File: config.mk
export PLATFORM = ihp-sg13g2
export DESIGN_NAME = ghr_checkpoint_manager
export DESIGN_NICKNAME = d
export VERILOG_FILES = /design/src/rtl/ghr_checkpoint_manager.sv
export SDC_FILE = /design/constraint.sdc
export NUM_CORES = 1
export LEC_CHECK = 0
export BUFFER_PORTS_ARGS = -buffer_cell sg13g2_buf_2
export CAP_MARGIN = 5
export CORE_MARGIN = 20
export CORE_UTILIZATION = 25
export DETAILED_ROUTE_END_ITERATION = 10
export GPL_TIMING_DRIVEN = 0
export MAX_ROUTING_LAYER = Metal4
export PLACE_DENSITY_LB_ADDON = 0.25
export REMOVE_ABC_BUFFERS = 1
export SLEW_MARGIN = 15
export SYNTH_ARGS = -nofsm -noshare
export SYNTH_HDL_FRONTEND = slang
export SYNTH_SLANG_ARGS = --single-unit
File: constraint.sdc
create_clock -name clk -period 2.1 [get_ports clk]
set_input_delay 0.315 -clock clk [delete_from_list [all_inputs] [get_ports clk]]
set_output_delay 0.315 -clock clk [all_outputs]
set_load 0.005 [all_outputs]
File: src/rtl/ghr_checkpoint_manager.sv
// Speculative/architectural global history registers with an in-order checkpoint
// ring that restores speculative history on misprediction repair or flush.
module ghr_checkpoint_manager #(
  parameter int HIS_LEN    = 4,
  parameter int CKPT_DEPTH = 8,
  parameter int TAG_W      = $clog2(CKPT_DEPTH)
) (
  input  logic               clk,
  input  logic               rst,
  input  logic               pred_valid_i,
  input  logic               pred_taken_i,
  output logic               pred_ready_o,
  output logic [TAG_W-1:0]   pred_tag_o,
  output logic [HIS_LEN-1:0] pred_ckpt_o,
  input  logic               repair_valid_i,
  input  logic [TAG_W-1:0]   repair_tag_i,
  input  logic               repair_taken_i,
  input  logic               commit_valid_i,
  input  logic               commit_taken_i,
  input  logic               flush_i,
  output logic [HIS_LEN-1:0] ghr_spec_o,
  output logic [HIS_LEN-1:0] ghr_arch_o,
  output logic [TAG_W:0]     ckpt_count_o
);

  localparam int PTR_W = TAG_W + 1;

  logic [HIS_LEN-1:0] spec_q, spec_d;
  logic [HIS_LEN-1:0] arch_q, arch_d;
  logic [PTR_W-1:0]   head_q, head_d;
  logic [PTR_W-1:0]   tail_q, tail_d;
  logic [PTR_W-1:0]   count;
  logic [TAG_W-1:0]   rep_off;
  logic               full, empty, commit_fire, accept, repair_ok;

  logic [HIS_LEN-1:0] ckpt_q [CKPT_DEPTH];

  function automatic logic [HIS_LEN-1:0] shift_in(input logic [HIS_LEN-1:0] g,
                                                  input logic b);
    return {g[HIS_LEN-2:0], b};
  endfunction

  always_comb begin
    count       = tail_q - head_q;
    empty       = (count == '0);
    full        = (count == PTR_W'(CKPT_DEPTH));
    commit_fire = commit_valid_i && !empty;
    // Distance of the repaired tag from head; only tags currently in flight are honoured.
    rep_off     = repair_tag_i - head_q[TAG_W-1:0];
    repair_ok   = repair_valid_i && ({1'b0, rep_off} < count);
    accept      = pred_valid_i && !full && !flush_i && !repair_valid_i;

    head_d = head_q + PTR_W'(commit_fire);
    arch_d = commit_fire ? shift_in(arch_q, commit_taken_i) : arch_q;

    spec_d = spec_q;
    tail_d = tail_q;
    if (flush_i) begin
      spec_d = arch_d;
      tail_d = head_d;
    end else if (repair_ok) begin
      // Rebuilding tail from head keeps the wrap bit consistent across wrap-around.
      spec_d = shift_in(ckpt_q[repair_tag_i], repair_taken_i);
      tail_d = head_q + PTR_W'(rep_off) + PTR_W'(1);
    end else if (accept) begin
      spec_d = shift_in(spec_q, pred_taken_i);
      tail_d = tail_q + PTR_W'(1);
    end
  end

  always_ff @(posedge clk or negedge rst) begin
    if (!rst) begin
      spec_q <= '0;
      arch_q <= '0;
      head_q <= '0;
      tail_q <= '0;
    end else begin
      spec_q <= spec_d;
      arch_q <= arch_d;
      head_q <= head_d;
      tail_q <= tail_d;
    end
  end

  always_ff @(posedge clk) begin
    if (accept) ckpt_q[tail_q[TAG_W-1:0]] <= spec_q;
  end

  assign pred_ready_o = !full;
  assign pred_tag_o   = tail_q[TAG_W-1:0];
  assign pred_ckpt_o  = spec_q;
  assign ghr_spec_o   = spec_q;
  assign ghr_arch_o   = arch_q;
  assign ckpt_count_o = count;

  // Retiring with nothing in flight is a back-end protocol violation.
  assert property (@(posedge clk) disable iff (!rst) !(commit_valid_i && empty));

endmodule

==> run summary, run 1 <==
Max Fanout on Critical Path - 8
CTS max path bufs - 2
Total Routed Length - 9437 um
Post-synthesis mux area share - 15.46%
CP Data Arrival Time - 2.04 ns
Hold Path Class - in -> async
Full die area - 31090 um2
Combinational share of power - 43.0%
Top_reg_cell synth - dfrbpq_1
Crit-path cells - buf_2 > buf_1 > buf_1 > inv_2 > buf_1 > and3_1 > nand2_2 > buf_1 > nor4_1 > mux2_1
Distinct cells, synth - 38
Critical Path End Type - flip-flop
Fmax achieved - 0.5189 GHz
Global-route wire length before repair - 14670 um
Final worst slack - 0.1729 ns
Synth area leaders - dfrbpq_1 (42%), mux2_1 (11%), mux4_1 (4.9%)
Metal2 WL - 4957 um
Total gr overflow - 0
Overall Power - 3.466 mW
Hold Violations, Final - 0
Crit path required time - 2.22 ns
Post-route DRC - 0
Largest net degree at the start of global routing - 9
Post-DR wirelength/cell - 29.77 um
Ant diodes - 0
Clock share of power - 9.7%
Via count - 1920
Cells after synthesis - 255
Tap cells - 0
Core box area - 17970 um2
Unrepaired setup endpoints after global routing - yes
CP delay by family, top - buffers and inverters
Final setup TNS - 0 ns
Synth top cells by count - dfrbpq_1 (40), mux2_1 (27), nand2_1 (17), o21ai_1 (15)
Sequential fraction of the synthesis area - 42.17%
GPL Wtd Cong - 0.6141
Launch point of the worst reg-to-reg path - tail_q[1]
Worst-Margin Slew - 0.4897 ns
Startpoint Class - input pin
Switching power - 1.145 mW
Synthesized area - 4647 um2
Root Buffer - buf_4
P&R area growth vs syn - 8.669%
Internal - 2.321 mW
Dpl ws - -0.1290 ns
Compound-gate portion of the synthesized area - 9.682%
DRT Pass-1 Iters - 4
Worst Setup Path Type - in -> reg
Pleak - 825.7 nW
Htree depth - 3
Count leader, synth - dfrbpq_1
Simple-gate share of the synthesized area - 17.06%
Metal3 wire length - 4317 um
Main combinational cell family by area after synthesis - simple AND/OR/NAND/NOR gates
GRT Overall Usage - 6.045%
HPWL after detailed placement - 7510 um
Final Max Tran Viols - 0
Drt via density - 6.057
Skew final - 0.005691 ns
Metal4 routed WL - 162 um
PD cells - 686.5 nW/um2
Initial Utilization - 25.86%
Site row count - 35
Top-level I/O count - 32
Count of input and output buffers - 31
Net Sw Frac - 33.02%
Initial DRC count - 92
Most used cell, CP - buf_1
Share of cells above drive strength 1 - 17.67%
VDD IR-drop max - 23260 uV
Antenna Nets Post-Route - 0
Relative slew slack - 80.47%
Status - complete, no violations
XOR/XNOR Fraction of Synth Area - 5.935%
Nets - 331
Total CTS buffers - 9
Worst Path Buf+Inv - 6
Vias in the first global route - 2067
Clk Latency, worst-skew pair - 0.23 ns
Die height - 176.3 um
CTS Sinks - 40
Antenna violations before repair - 0
Number of max-cap violations - 0
Yosys top cell area share - 42.17%
Pins over their fanout limit - 0
CTS tree - done
Synth warn - 1
#FFs+latches synth - 40
Cell taking the most area after synthesis - dfrbpq_1
Reg power frac - 47.2%
Number of setup violations in the final report - 0
Post-Syn Area per Cell - 18.22 um2
Worst-path clk slew - 0.04 ns
Max incr delay on CP - 0.42 ns
Tmin final - 1.927 ns
Die width - 176.3 um
Critical Path Slowest Stage Cell - nor4_1
Final worst-path cycle share - 91.76%
Critical path startpoint - flush_i
-- cell type report --
type	count	area [um2]
tie	24	174.2
inverter	15	83.46
timing repair buffer	55	464.5
fill	1231	12920
clock buffer	9	130.6
multi-input combinational	174	2237
sequential	40	1960
-- placed cells by master, fill, tap and decap left out, types with 2 or more instances in the layout --
| cell | netlist | layout |
|---|---|---|
| dfrbpq_1 | 40 | 40 |
| buf_2 | 6 | 32 |
| mux2_1 | 27 | 27 |
| tiehi | 1 | 24 |
| buf_1 | 10 | 22 |
| nand2_1 | 17 | 17 |
| o21ai_1 | 15 | 15 |
| inv_1 | 14 | 14 |
| xnor2_1 | 14 | 14 |
| a21oi_1 | 11 | 11 |
| nand3_1 | 10 | 10 |
| buf_4 | 5 | 10 |
| nor3_1 | 8 | 8 |
| nor4_1 | 8 | 8 |
| nor2_1 | 6 | 6 |
| a221oi_1 | 6 | 6 |
| mux4_1 | 6 | 6 |
| xor2_1 | 5 | 5 |
| and2_1 | 5 | 5 |
| nand2b_1 | 4 | 4 |
| nand4_1 | 4 | 4 |
| nor4_2 | 4 | 4 |
| a21o_1 | 4 | 4 |
| a22oi_1 | 3 | 3 |
| a21oi_2 | 3 | 3 |
| and3_1 | 2 | 2 |
| or2_1 | 2 | 2 |
| nor2_2 | 2 | 2 |
| nor2b_1 | 2 | 2 |
-- stage by stage --
step / utilization [%] / std cells / hold WS (ns) / cell area [um2]
floorplan: - / 253 / 0.2625 / 4454
global placement: 26.35 / 284 / 0.2770 / 4736
detailed placement: 27.28 / 307 / 0.2784 / 4903
CTS: 28.01 / 316 / 0.2631 / 5033
global route: 28.10 / 317 / 0.2542 / 5049
finish: 28.10 / 317 / 0.2681 / 5049
-- timing repair --
item                       in CTS  in global routing
resized for setup               0                  1
hold buffers                    0                  0
setup buffers                   0                  1
setup endpoints to repair       0                 12
-- cells by family after synthesis --
logic type	after synthesis
AND/OR/NAND/NOR	80
AO/OA/AOI/OAI	42
flip-flops	40
buffers and inverters	40
multiplexers	33
XOR/XNOR	19
other	1
-- sequential cells by signal (all words and copies together), names as in the netlist --
signal,count
ckpt_q,24
ghr_arch_o,4
ghr_spec_o,4
head_q,4
tail_q,4
-- per-layer routing --
layer   up-vias  track usage [%]  share of wire, %
Metal1     1045                -                 -
Metal2      845            10.61                53
Metal3       30            7.176                46
Metal4        0                0               1.7
Metal5        -                -                 0
-- final timing paths --
kind / to / slack [ns] / depth (start not counted)
setup / recovery: ckpt_q[2][1] / 0.17 / 10
hold / removal: ghr_spec_o[2] / 0.27 / 1
setup reg to reg: tail_q[1] / 0.21 / 11
hold reg to reg: ckpt_q[3][1] / 0.29 / 2
max in group asynchronous: ghr_arch_o[3] / 1.26 / 3
min in group clk: ckpt_q[3][1] / 0.29 / 2
-- power by group through the flow --
stage / combinational [mW] / clock, mW / sequential, mW
after floorplan: 0.870 / 0 / 1.69
after global placement: 1.29 / 0 / 1.78
after detailed placement: 1.47 / 0 / 1.66
after CTS: 1.48 / 0.348 / 1.64
after global routing: 1.67 / 0.379 / 1.67
final: 1.49 / 0.337 / 1.64
No activity file was read; power rests on OpenSTA's default activity.
==> inputs of run 2 (changes only) <==
Settings changed: RECOVER_POWER set to 100.
==> run 2 against run 1 <==
Compared with the run above:
- maximum frequency is 0.49% higher
- worst hold slack better by 0.018 ns
- routed wire length decreased by 0.26%
- first-iteration DRC count rose by 5.4%
- critical path type unchanged
- highest routed layer unchanged
==> run summary, run 2 (synthesized netlist as in run 1, its figures left out) <==
Ant diodes - 0
CTS Sinks - 40
DRT Pass-1 Iters - 4
Hold path endpoint - ckpt_q[3][1]
Launch point of the worst reg-to-reg path - tail_q[1]
FF-to-FF setup slack - 0.21 ns
Site row count - 35
Number of max-cap violations - 0
Hold Violations, Final - 0
Most Used Layer, Global Route - Metal2
Full die area - 31090 um2
Reg power frac - 47.4%
Final Max Tran Viols - 0
Placed cells - 307
P&R area growth vs syn - 8.356%
CTS max path bufs - 2
VDD IR-drop max - 23140 uV
Max Fanout on Critical Path - 8
Total gr overflow - 0
CP Data Arrival Time - 2.03 ns
GPL Wtd Cong - 0.6141
Clk Latency, worst-skew pair - 0.23 ns
Placed cell area - 4903 um2
Startpoint Class - input pin
Drt via density - 6.073
Pleak - 825.1 nW
Worst-Margin Slew - 0.4897 ns
Switching power - 1.143 mW
Metal3 usage - 7.176%
HPWL after detailed placement - 7510 um
Core box area - 17970 um2
Final worst-path cycle share - 91.32%
Global-route wire length before repair - 14670 um
Fillers - 1236
Tmin final - 1.918 ns
Relative slew slack - 80.47%
CTS tree - done
Net Sw Frac - 33.10%
Count of input and output buffers - 31
Hold Path Class - reg -> reg
Critical path startpoint - flush_i
Worst-path clk slew - 0.04 ns
FF-to-FF path depth - 11
Clock share of power - 9.8%
Number of flip-flops in the largest register - 24
Hold Buf Count CTS - 0
Final worst slack - 0.1823 ns
Largest net degree at the start of global routing - 9
Finished Layout Cells - 317
Hold wc startpoint - ckpt_q[3][1]
Skew final - 0.005251 ns
Status - complete, no violations
Fin area - 5035 um2
Number of setup violations in the final report - 0
Dpl ws - -0.1290 ns
Total Routed Length - 9412 um
Antenna Nets Post-Route - 0
Final setup TNS - 0 ns
Fmax achieved - 0.5215 GHz
Initial DRC count - 97
Tap cells - 0
PD cells - 685.6 nW/um2
Worst hold stages - 2
Vias in the first global route - 2067
Crit path required time - 2.22 ns
Die width - 176.3 um
Metal2 usage - 10.61%
Post-route DRC - 0
Die height - 176.3 um
RR Endpoint - tail_q[1]
Root Buffer - buf_4
Share of cells above drive strength 1 - 15.14%
Top-level I/O count - 32
Worst Setup Path Type - in -> reg
Total CTS buffers - 9
Post-DR wirelength/cell - 29.69 um
Commonest non-fill, non-tap cell in the layout - dfrbpq_1
Nets - 331
Internal - 2.308 mW
GRT Overall Usage - 6.045%
Initial Utilization - 25.86%
Pins over their fanout limit - 0
Most frequent cells in the layout - dfrbpq_1 (40), buf_1 (30), mux2_1 (27)
Metal4 Resource Use GR - 0%
Combinational share of power - 42.8%
Antenna violations before repair - 0
Via count - 1925
Htree depth - 3
Unrepaired setup endpoints after global routing - yes
Critical Path End Type - flip-flop
==> run 2: changes by cell type in the layout (fill, tap and decap cells not counted) <==
cell | before | now
buf_1 | 22 | 30
buf_2 | 32 | 24
==> run 2: how the worst max path moves through the flow <==
stage                              end  slack [ns]  cells after the start
final                     ckpt_q[2][1]        0.18                     10
after global routing         tail_q[1]       -0.01                     11
after CTS                    tail_q[0]        0.08                     10
after detailed placement  ckpt_q[2][1]       -0.13                     10
after global placement    ckpt_q[2][1]        0.13                      5
after floorplan           ckpt_q[0][0]        0.65                      5
==> run 2: power by group through the flow <==
stage                     registers [mW]  logic, mW  clock network (mW)
after floorplan                     1.69      0.870                   0
after global placement              1.78       1.29                   0
after detailed placement            1.66       1.47                   0
after CTS                           1.64       1.48               0.348
after global routing                1.67       1.65               0.379
final                               1.64       1.48               0.337
==> run 2: critical path: stages <==
cell and delay [ns]:
buf_2 0.07, buf_1 0.14, buf_1 0.19, inv_2 0.05, buf_1 0.17, and3_1 0.20, nand2_2 0.06, buf_1 0.16
nor4_1 0.42, mux2_1 0.25
==> run 2: area by class of cell <==
class	count	area (um2)	area share, %
Multi-Input combinational cell	174	2237	44.43
Sequential cell	40	1960	38.92
Timing Repair Buffer	55	450.0	8.937
Tie cell	24	174.2	3.459
Clock buffer	9	130.6	2.595
Inverter	15	83.46	1.658
==> run 2: per-layer routing <==
layer / wire [um] / share of wire (%)
Metal5: 0 / 0
Metal3: 4311 / 46
Metal4: 133 / 1.4
Metal2: 4966 / 53
==> run 2: what timing repair did <==
item / CTS / global route
gates resized for setup: 0 / 1
setup endpoints to repair: 0 / 12
setup buffers: 0 / 1
==> run 2: through the flow <==
stage	hold WS, ns	total power [mW]	util, %
floorplan	0.2625	2.562	-
global placement	0.2770	3.075	26.35
detailed placement	0.2784	3.132	27.28
CTS	0.2631	3.474	28.01
global route	0.2739	3.699	28.02
finish	0.2865	3.452	28.02
==> inputs of run 3 (changes only) <==
Settings changed: CELL_PAD_IN_SITES_DETAIL_PLACEMENT set to 1, CELL_PAD_IN_SITES_GLOBAL_PLACEMENT set to 1.
==> run 3 against run 2 <==
Compared with the run above:
- combinational power about the same
- worst hold slack got worse by 0.0015 ns
- via count rose by 3.1%
- critical path depth is 1 higher
- design area fell by 1.2%
- first-iteration DRC count down 63%
- register-to-register slack about the same
- final cell count up 0.63%
==> run summary, run 3 (synthesized netlist as in run 1, its figures left out) <==
Final worst slack - 0.2184 ns
Post-route DRC - 0
Commonest non-fill, non-tap cell in the layout - buf_1
Final setup TNS - 0 ns
Post-DR wirelength/cell - 31.82 um
Count of input and output buffers - 31
Total CTS buffers - 9
Drt via density - 6.219
PD cells - 689.3 nW/um2
Vias in the first global route - 2255
Largest net degree at the start of global routing - 9
Metal2 WL - 5129 um
Max Fanout on Critical Path - 8
Total gr overflow - 0
Hold Violations, Final - 0
Finished Layout Cells - 319
Metal4 routed WL - 36 um
Die width - 176.3 um
Root Buffer - buf_4
Fin area - 4975 um2
CTS max path bufs - 2
Clk Latency, worst-skew pair - 0.23 ns
Via count - 1984
Placed cell area - 4895 um2
HPWL after detailed placement - 8084 um
DRT Pass-1 Iters - 4
Metal3 wire length - 4983 um
Fillers - 1338
Tap cells - 0
Pins over their fanout limit - 0
Initial Utilization - 25.86%
Share of cells above drive strength 1 - 9.091%
Ant diodes - 0
Site row count - 35
Global-route wire length before repair - 15560 um
Startpoint Class - flip-flop
Status - complete, no violations
P&R area growth vs syn - 7.067%
Worst-path clk slew - 0.05 ns
Critical path startpoint - tail_q[1]
Htree depth - 3
VDD IR-drop max - 5470 uV
Number of max-cap violations - 0
Die height - 176.3 um
Number of flip-flops in the largest register - 24
Final worst-path cycle share - 89.60%
Tmin final - 1.882 ns
Final core occ - 27.68%
CTS Sinks - 40
CP Data Arrival Time - 1.98 ns
Crit path required time - 2.20 ns
Number of setup violations in the final report - 0
Hold Path Class - in -> reg
Fmax achieved - 0.5315 GHz
Launch point of the worst reg-to-reg path - tail_q[1]
Full die area - 31090 um2
Antenna Nets Post-Route - 0
GRT Overall Usage - 6.328%
Total Routed Length - 10150 um
Top-level I/O count - 32
Initial DRC count - 36
GPL Wtd Cong - 0.6093
Critical Path End Type - flip-flop
Final Max Tran Viols - 0
Most frequent cells in the layout - buf_1 (45), dfrbpq_1 (40), mux2_1 (27)
CTS tree - done
Core box area - 17970 um2
Hold wc startpoint - flush_i
Nets - 333
Unrepaired setup endpoints after global routing - no
Antenna violations before repair - 0
Skew final - 0.006194 ns
Hold Buf Count CTS - 0
Pleak - 800.4 nW
Worst Setup Path Type - reg -> reg
Relative slew slack - 77.71%
Placed cells - 306
Worst-Margin Slew - 0.5589 ns
Dpl ws - 0.03002 ns
## run 3: layout make-up
cell class,instances,area [um2],share of cell area (%)
Clock buffer,9,130.6,2.626
Inverter,15,83.46,1.678
Multi-Input combinational cell,174,2192,44.06
Sequential cell,40,1960,39.39
Tie cell,24,174.2,3.501
Timing Repair Buffer,57,435.5,8.753
## run 3: timing repair
action                                  in CTS  in global routing
endpoints found under the setup margin       0                 10
resized for setup                            0                  1
setup buffers                                0                  4
## run 3: where the power goes
group / internal, mW / switching, mW
clock network: 0.157 / 0.182
logic: 0.616 / 0.833
registers: 1.50 / 0.146
total: 2.27 / 1.16
## run 3: through the flow
stage | total power [mW] | hold WS, ns
4_1_cts | 3.518 | 0.2549
5_1_grt | 3.686 | 0.2775
2_1_floorplan | 2.562 | 0.2625
6_report | 3.429 | 0.2849
3_5_place_dp | 3.171 | 0.2805
3_3_place_gp | 3.096 | 0.2784
## run 3: routing by layer
| metal | global-route usage (%) | share of wire, % | up-vias |
|---|---|---|---|
| Metal4 | 0 | 0.35 | 0 |
| Metal3 | 7.983 | 49 | 8 |
| Metal2 | 10.50 | 51 | 936 |
| Metal5 | - | 0 | - |
| Metal1 | - | - | 1040 |
## run 3: path summary, 6_finish.rpt
path                                  to  slack [ns]  cells after the start
max                            tail_q[1]        0.22                     11
max in group asynchronous  ghr_spec_o[3]        1.20                      3
min reg2reg                 ckpt_q[7][1]        0.28                      2
min in group asynchronous  ghr_spec_o[1]        0.29                      1
max reg2reg                    tail_q[1]        0.22                     11
min                        ghr_spec_o[2]        0.28                      3
## run 3: worst max-delay path: stages, from the launching register on
cell and delay (ns):
dfrbpq_1 0.23, buf_1 0.21, xnor2_1 0.22, nand4_1 0.14, buf_1 0.11, nand2_1 0.05
buf_1 0.17, buf_1 0.22, nor2_1 0.09, a21o_1 0.11, nor4_1 0.13, a221oi_1 0.07
